File: src/rtl/matrix_pkg.sv
// matrix_pkg: shared geometry, pixel bit positions and controller state
// type for the double-buffered 32x16 bicolour LED framebuffer.
package matrix_pkg;

    localparam int COL_BITS  = 5;
    localparam int ROW_BITS  = 4;
    localparam int COLS      = 1 << COL_BITS;
    localparam int ROWS      = 1 << ROW_BITS;

    // Bit positions inside a 2-bit pixel
    localparam int PIX_RED   = 0;
    localparam int PIX_GREEN = 1;

    typedef enum logic [1:0] {
        IDLE,
        CLEAR,
        WAIT_SWAP
    } state_t;

endpackage

File: src/rtl/fb_bank.sv
// fb_bank: one framebuffer bank, a simple dual-port RAM with a single
// write port and a registered (1-cycle latency) read port. Storage is
// not reset.
//   i_clk    : clock
//   i_we     : write enable
//   i_waddr  : write address
//   i_wdata  : write data
//   i_raddr  : read address, sampled on the clock edge
//   o_rdata  : read data for the address sampled on the previous edge
module fb_bank
    import matrix_pkg::*;
#(
    parameter int ADDR_BITS = ROW_BITS + COL_BITS,
    parameter int DATA_BITS = 2
) (
    input  logic                 i_clk,
    input  logic                 i_we,
    input  logic [ADDR_BITS-1:0] i_waddr,
    input  logic [DATA_BITS-1:0] i_wdata,
    input  logic [ADDR_BITS-1:0] i_raddr,
    output logic [DATA_BITS-1:0] o_rdata
);

    logic [DATA_BITS-1:0] r_mem [1 << ADDR_BITS];
    logic [DATA_BITS-1:0] r_rdata;

    always_ff @(posedge i_clk) begin
        if (i_we) begin
            r_mem[i_waddr] <= i_wdata;
        end
        r_rdata <= r_mem[i_raddr];
    end

    assign o_rdata = r_rdata;

endmodule

File: src/rtl/matrix_framebuf.sv
// matrix_framebuf: double-buffered bicolour framebuffer feeding the LED
// matrix scan driver. The host writes/clears the back bank; the driver
// reads the front bank. A commit swaps banks only at frame_start.
//   clk, rst_n          : clock, async active-low reset
//   wr_valid/wr_ready   : pixel write handshake (row, col, pix)
//   clear_req           : zero the whole back bank (busy while running)
//   commit              : request swap at the next frame_start
//   frame_start         : frame boundary pulse from the scan driver
//   rd_row/rd_col       : scan read address
//   rd_red/rd_green     : front-bank pixel, 1 cycle after the address
//   swap_pending        : commit accepted, waiting for frame_start
//   swap_done           : one-cycle pulse after the bank swap
//   busy                : clear in progress
module matrix_framebuf
    import matrix_pkg::*;
#(
    parameter int COL_BITS = matrix_pkg::COL_BITS,
    parameter int ROW_BITS = matrix_pkg::ROW_BITS
) (
    input  logic                clk,
    input  logic                rst_n,
    input  logic                wr_valid,
    output logic                wr_ready,
    input  logic [COL_BITS-1:0] wr_col,
    input  logic [ROW_BITS-1:0] wr_row,
    input  logic [1:0]          wr_pix,
    input  logic                clear_req,
    input  logic                commit,
    input  logic                frame_start,
    input  logic [ROW_BITS-1:0] rd_row,
    input  logic [COL_BITS-1:0] rd_col,
    output logic                rd_red,
    output logic                rd_green,
    output logic                swap_pending,
    output logic                swap_done,
    output logic                busy
);

    localparam int ADDR_BITS = ROW_BITS + COL_BITS;

    state_t                r_state;
    logic                  r_front;
    logic                  r_front_d;
    logic                  r_rd_vld;
    logic                  r_swap_done;
    logic [ADDR_BITS-1:0]  r_clr_addr;

    logic                  w_bank_we;
    logic [ADDR_BITS-1:0]  w_bank_waddr;
    logic [1:0]            w_bank_wdata;
    logic [ADDR_BITS-1:0]  w_rd_addr;
    logic [1:0]            w_rd0;
    logic [1:0]            w_rd1;
    logic [1:0]            w_rd_pix;

    // Writes (host or clear) always target the back bank
    assign w_bank_we    = (r_state == CLEAR) || (wr_valid && r_state == IDLE);
    assign w_bank_waddr = (r_state == CLEAR) ? r_clr_addr : {wr_row, wr_col};
    assign w_bank_wdata = (r_state == CLEAR) ? 2'b00 : wr_pix;
    assign w_rd_addr    = {rd_row, rd_col};

    fb_bank #(
        .ADDR_BITS (ADDR_BITS),
        .DATA_BITS (2)
    ) u_bank0 (
        .i_clk   (clk),
        .i_we    (w_bank_we && r_front),
        .i_waddr (w_bank_waddr),
        .i_wdata (w_bank_wdata),
        .i_raddr (w_rd_addr),
        .o_rdata (w_rd0)
    );

    fb_bank #(
        .ADDR_BITS (ADDR_BITS),
        .DATA_BITS (2)
    ) u_bank1 (
        .i_clk   (clk),
        .i_we    (w_bank_we && !r_front),
        .i_waddr (w_bank_waddr),
        .i_wdata (w_bank_wdata),
        .i_raddr (w_rd_addr),
        .o_rdata (w_rd1)
    );

    // Read mux uses the front value that was current when the address was
    // sampled, so a read in the swap cycle still returns old-front data.
    // r_rd_vld holds the outputs low until the RAMs have produced a read.
    assign w_rd_pix     = r_front_d ? w_rd1 : w_rd0;
    assign rd_red       = r_rd_vld & w_rd_pix[PIX_RED];
    assign rd_green     = r_rd_vld & w_rd_pix[PIX_GREEN];

    assign wr_ready     = (r_state == IDLE);
    assign busy         = (r_state == CLEAR);
    assign swap_pending = (r_state == WAIT_SWAP);
    assign swap_done    = r_swap_done;

    always_ff @(posedge clk or negedge rst_n) begin
        if (!rst_n) begin
            r_state     <= IDLE;
            r_front     <= 1'b0;
            r_front_d   <= 1'b0;
            r_rd_vld    <= 1'b0;
            r_swap_done <= 1'b0;
            r_clr_addr  <= '0;
        end else begin
            r_front_d   <= r_front;
            r_rd_vld    <= 1'b1;
            r_swap_done <= 1'b0;
            case (r_state)
                IDLE: begin
                    if (clear_req) begin
                        r_state    <= CLEAR;
                        r_clr_addr <= '0;
                    end else if (commit) begin
                        if (frame_start) begin
                            r_front     <= ~r_front;
                            r_swap_done <= 1'b1;
                        end else begin
                            r_state <= WAIT_SWAP;
                        end
                    end
                end
                CLEAR: begin
                    r_clr_addr <= r_clr_addr + 1'b1;
                    if (r_clr_addr == '1) begin
                        r_state <= IDLE;
                    end
                end
                WAIT_SWAP: begin
                    if (frame_start) begin
                        r_front     <= ~r_front;
                        r_swap_done <= 1'b1;
                        r_state     <= IDLE;
                    end
                end
                default: r_state <= IDLE;
            endcase
        end
    end

endmodule
File: config.mk
export PLATFORM = asap7
export DESIGN_NAME = matrix_framebuf
export DESIGN_NICKNAME = d
export VERILOG_FILES = /design/src/rtl/matrix_pkg.sv /design/src/rtl/fb_bank.sv /design/src/rtl/matrix_framebuf.sv
export SDC_FILE = /design/constraint.sdc
export NUM_CORES = 2
export LEC_CHECK = 0
export ABC_CLOCK_PERIOD_IN_PS = 362
export BUFFER_PORTS_ARGS = -buffer_cell BUFx3_ASAP7_75t_R
export CAP_MARGIN = 40
export CORE_MARGIN = 1
export CORE_UTILIZATION = 30
export CORNER = BC
export DETAILED_ROUTE_END_ITERATION = 12
export HOLD_SLACK_MARGIN = 5.0
export SETUP_SLACK_MARGIN = 5.0
export SYNTH_ARGS = -nofsm -noshare
export SYNTH_HDL_FRONTEND = slang
export SYNTH_SLANG_ARGS = --single-unit
File: constraint.sdc
# times in ps, capacitances in fF
create_clock -name clk -period 362 [get_ports clk]
set_input_delay 72.4 -clock clk [delete_from_list [all_inputs] [get_ports clk]]
set_output_delay 72.4 -clock clk [all_outputs]
set_load 2 [all_outputs]
# Word level (Yosys, flattened, before mapping)
# Memories as Yosys holds them, arrays and structs flattened. A register that Yosys moved wholly into a read port is not among the register bits.
# Cells that the tools add are included.
# op_classes
addsub	1
mul	0
div_mod_pow	0
order_cmp	0
n_eq_ne	10
shifts	0
muxes	23
bitwise_logic	3
n_reduce_logical	11
# op_table
cell	count
$mux 9	2
$pmux 9 s2	1
$mux 2	7
$mux 1	10
$add 9x1->9 const B	1
$eq 9x9->1 const B	1
$ne 2x1->1 const B	3
$pmux 2 s3	1
$ne 2x2->1 const B	2
$pmux 1 s2	2
$reduce_and 4->1	1
$reduce_bool 2->1	2
$logic_and 1x1->1	3
$ne 3x1->1 const B	1
$ne 3x3->1 const B	1
$reduce_and 3->1	1
$and 1x1->1	2
$eq 2x1->1 const B	1
$eq 2x2->1 const B	1
$logic_not 2->1	1
$reduce_and 2->1	1
$logic_not 1->1	1
$logic_or 1x1->1	1
$not 1->1	1
# word_totals
ff_bits	15
latch_bits	0
ram_bits	2048
romBits	0
output_inout_bits	6
wordCells	56
mem_count	2
# mem_list
memory	depth	word_bits	rd	rd_clocked_by_memory_dff	write_ports	line_no	text
u_bank0.r_mem	512	2	1	1	1	fb_bank.sv:24	logic [DATA_BITS-1:0] r_mem [1 << ADDR_BITS];
u_bank1.r_mem	512	2	1	1	1	fb_bank.sv:24	

# Depth between registers and ports, before layout
# depth
ltp_word	6
ltp_mapped	12
mapped_depth_nobuf	8

# Cells and area by module
# Synthesis repeated with hierarchy kept, for this count alone.
# hier_totals
cells_unflattened	12217
area_unflattened_um2	1491.709
# modules_own_cells
mod	instances	cells_per_inst	area_per_inst_um2
fb_bank	2	6058	739.162
matrix_framebuf	1	101	13.384

# Least setup slack after synthesis
# OpenSTA, ideal clock, no wires.
# synth_timing
kind	input -> register
from	input rd_col[2]
to	register u_bank1.r_rdata[1] (netlist: u_bank1.o_rdata[1]) (read register of u_bank1.r_mem)
setup_ps	10.1
arrival_ps	278.5
t_required_ps	351.9
slack_ps	73.4
path_stages	10
path_buffers	3
cell_sequence	BUFx6f > AND2x2 > BUFx3 > BUFx2 > OA211x2 > OR4x1 > AO32x1 > OA211x2 > OA22x2 > OA211x2
# synth_rtl
element	line_no	text
start: declaration	matrix_framebuf.sv:31	input logic [COL_BITS-1:0] rd_col,
end: declaration	fb_bank.sv:25	logic [DATA_BITS-1:0] r_rdata;

# Worst setup path in the final report
# layout_timing
from	register r_state[1]
to	memory u_bank1.r_mem[348][0]
# layout_between
elab_chain_len	6
# layout_rtl
element	line_no	text
start: declaration	matrix_framebuf.sv:41	state_t r_state;
start signal: assignment	matrix_framebuf.sv:100	r_state <= IDLE;
start signal: assignment	matrix_framebuf.sv:113	r_state <= CLEAR;
start signal: assignment	matrix_framebuf.sv:120	r_state <= WAIT_SWAP;
$logic_not 2->1	matrix_framebuf.sv:57	assign w_bank_we = (r_state == CLEAR) || (wr_valid && r_state == IDLE);
$logic_and 1x1->1	matrix_framebuf.sv:57	
$logic_or 1x1->1	matrix_framebuf.sv:57	
$logic_and 1x1->1	matrix_framebuf.sv:79	.i_we (w_bank_we && !r_front),
$mux 1	fb_bank.sv:28	if (i_we) begin
$mux 1 (implied by the code)	fb_bank.sv:29	r_mem[i_waddr] <= i_wdata;
end: declaration	fb_bank.sv:24	
# Several ways; a longest one is shown, not always the timed one.

==> run_results.csv <==
group,metric,value,unit
setup_path,critPathMaxFanout,13,
logic_synthesis,synth-seq-cells,2067,
cts,cts_buffers,113,
logic_synthesis,synth.distinct_cells,39,
power_and_ir_drop,p_leak,1080,nW
setup_path,slowest_delay,60,ps
timing,period_share,0.967,
final_layout,fin_util,0.320,
worst_hold_path,hold_class,"input pin to flop",
final_layout,final_net_count,11444,
power_and_ir_drop,peakVddDrop,7.48,mV
setup_path,slowest_stage,"DFFASRHQNx1",
setup_path,crit_path_frequent_cell,"AND2x2",
floorplanning,ioPinCount,32,
final_layout,n_fill_cell,21572,
floorplanning,core,4970,sq um
route,m3_length,20.7,mm
floorplanning,rows,261,
global_route,track_usage,0.0941,
cts,cts_buffer_depth,4,
logic_synthesis,ys_async_sr_fraction,0.00726,
floorplanning,die_area,5280,sq um
setup_path,crit_end,"u_bank1.r_mem[348][0]$_DFFE_PP_",
timing,final-setup-viol-count,0,
setup_path,worst_setup_path_end_kind,"flop",
route,wl_per_cell,3.51,um
timing,worst_pin_slew,219,ps
setup_path,crit_chain,"BUFx3 -> INVx2 -> OR3x1 -> NAND2x1 -> AND2x2 -> AND2x2 -> BUFx6f -> AND2x2 -> NOR2x1 -> AO21x1",
route,vias,108281,
power_and_ir_drop,power_density,17500,nW/um^2
place,dp_hpwl,29.5,mm
timing,hold_slack,30.5,ps
place,io_buffers,31,
route,drc,0,
setup_path,path_depth,10,
route,viasPerCell,8.81,
timing,fmax,2.86,GHz
setup_path,critPathArrivalTime,448,ps
route,routed_wl,43.2,mm
flow_run,drv_cap,0,
setup_path,crit_family,"simple AND/OR/NAND/NOR gates",
final_layout,drive_gt1_frac,0.255,
global_route,grt_max_degree,71,
cts,cts_root_buf,"BUFx16f",
final_layout,n_antenna_cell,0,
setup_path,rr_endpoint,"u_bank1.r_mem[348][0]$_DFFE_PP_",
final_layout,mostFrequentLayoutCell,"DFFHQNx1",
setup_path,crit_buf_inv,3,
setup_path,crit_required,460,ps
timing,fin_crit,350,ps
cts,clkTransAtPathRegs,18,ps
final_layout,seqCellArea,604,sq um
timing,slew_headroom,0.316,
route,m4_length,4.63,mm
final_layout,area_delta_synth_final,6.38,%
setup_path,r2r_slack,12,ps
floorplanning,die_h,72.7,um
route,antenna_left,0,
setup_path,timing.rr.start,"r_state[1]$_DFFE_PN0P_",
route,wl_m2,17.2,mm
setup_path,crit_start,"r_state[1]$_DFFE_PN0P_",
global_route,grt_pass1_wl,60.4,mm
setup_path,critPathKind,"flop to flop",
floorplanning,start_util,0.301,
final_layout,multiInputGateArea,798,sq um
final_layout,final_cell_mix,"DFFHQNx1, NOR2x1, AO21x1",
logic_synthesis,ys.flop_type,"DFFHQNx1",
logic_synthesis,ys_seq_area_frac,0.403,
timing,skew,18.0,ps
setup_path,start_kind,"flop",
global_route,grt_pass1_vias,90945,
place,place_congestion,0.580,
floorplanning,die_w,72.7,um
logic_synthesis,synth_area_per_cell,0.129,sq um
setup_path,r2r_cells,10,
timing,tns,0,ps
route,firstDrtPassIters,6,
cts,clock_latency,111,ps
timing,drv_slew,0,
route,drt-initial-drc-count,2564,
logic_synthesis,syn_inst,11617,
cts,cts_tree,"built",
global_route,globalRoute.totalOverflow,0,
cts,clkSinkCount,2067,
logic_synthesis,synth_area,1500,sq um
logic_synthesis,yosysWarnings,1,
cts,h-tree-depth,3,
timing,rsz0062_at_grt,"yes",
timing,hold_violations,0,
run_status,outcome,"finished, final reports clean",
==> through the flow <==
step	area, sq um	setup slack [ps]	total power, mW	instances
2_1_floorplan	1500	73.4	17.7	11632
3_3_place_gp	1520	-27.3	19.1	12056
3_5_place_dp	1520	-27.1	19.1	12056
4_1_cts	1590	22.1	27.9	12294
5_1_grt	1590	4.64	28.4	12294
6_report	1590	12.1	27.9	12294
==> synthesized netlist by cell type (138+ instances only) <==
cell type | n | area (sq um)
OAI21x1 | 1124 | 131
NAND2x1 | 677 | 59.2
OA21x2 | 138 | 14.1
BUFx2 | 847 | 61.7
AOI211x1 | 202 | 35.3
DFFHQNx1 | 2052 | 598
OA211x2 | 567 | 66.1
AO21x1 | 1303 | 114
OR2x2 | 355 | 31.1
OR3x1 | 1055 | 92.3
NOR2x1 | 1481 | 130
AND2x2 | 773 | 67.6
INVx1 | 387 | 16.9
BUFx3 | 195 | 17.1
==> what timing repair did <==
action,4_1_cts,5_1_grt
resized for setup,1,2
setup buffers,1,0
hold buffers,30,0
pin swaps,1,0
endpoints found under the hold margin,46,0
cloned,1,0
endpoints found under the setup margin,1,23
==> registers in the layout, summed over array words and instances, names as in the netlist <==
name             cells
r_rd_vld             1
u_bank0.r_mem     1024
r_state              2
u_bank1.o_rdata      2
u_bank1.r_mem     1024
swap_done            1
u_bank0.o_rdata      2
r_front              1
r_clr_addr           9
r_front_d            1
==> power breakdown <==
group / total (mW) / switching, mW / leakage [nW] / internal (mW)
clock: 9.05 / 3.36 / 71.9 / 5.68
sequential: 12.2 / 1.06 / 264 / 11.1
combinational: 6.65 / 3.92 / 746 / 2.73
total: 27.9 / 8.34 / 1080 / 19.6
==> metal layers <==
metal	track usage	part of all wire	up-vias
M7	0	0	-
M1	-	-	39343
M5	0.0103	0.015	6
M6	0	0.00021	0
M2	0.236	0.40	62152
M4	0.0203	0.11	409
M3	0.191	0.48	6371
==> worst reg2reg max path, delay by kind of cell, from the launching register on <==
family                 cells  stage delay, ps
DFF                        1              60
buffers and inverters      3              74
AOI/OAI and AO/OA          1              16
and+or+nand+nor            6             189
==> how the worst min path moves through the flow <==
| stage | cells past startpoint | slack (ps) | end | startpoint |
|---|---|---|---|---|
| 2_1_floorplan | 1 | 33 | u_bank0.r_mem[79][0]$_DFFE_PP_ | u_bank0.r_mem[79][0]$_DFFE_PP_ |
| 3_3_place_gp | 1 | 34 | u_bank0.r_mem[19][1]$_DFFE_PP_ | u_bank0.r_mem[19][1]$_DFFE_PP_ |
| 3_5_place_dp | 1 | 34 | u_bank0.r_mem[19][0]$_DFFE_PP_ | u_bank0.r_mem[19][0]$_DFFE_PP_ |
| 4_1_cts | 5 | 6 | u_bank0.o_rdata[0]$_DFF_P_ | rd_row[3] |
| 5_1_grt | 7 | 24 | swap_done$_DFF_PN0_ | frame_start |
| 6_report | 4 | 31 | u_bank0.r_mem[217][0]$_DFFE_PP_ | wr_pix[0] |
==> layout make-up <==
cell class	count	share of cell area
tie cells	16	0.000439
inverters	392	0.0110
clock inverters	24	0.00206
repair buffers	723	0.0497
well taps	785	0.0144
flip-flops and latches	2067	0.379
clock buffers	182	0.0427
multi-input cells	8105	0.501
==> kinds of logic after synthesis <==
kind of cell	synth area share
xor+xnor	0.000107
other cells	0.0000292
compound gates	0.267
buf+inv	0.0651
simple gates	0.265
flops	0.403
(Power assumes the default switching activity.)
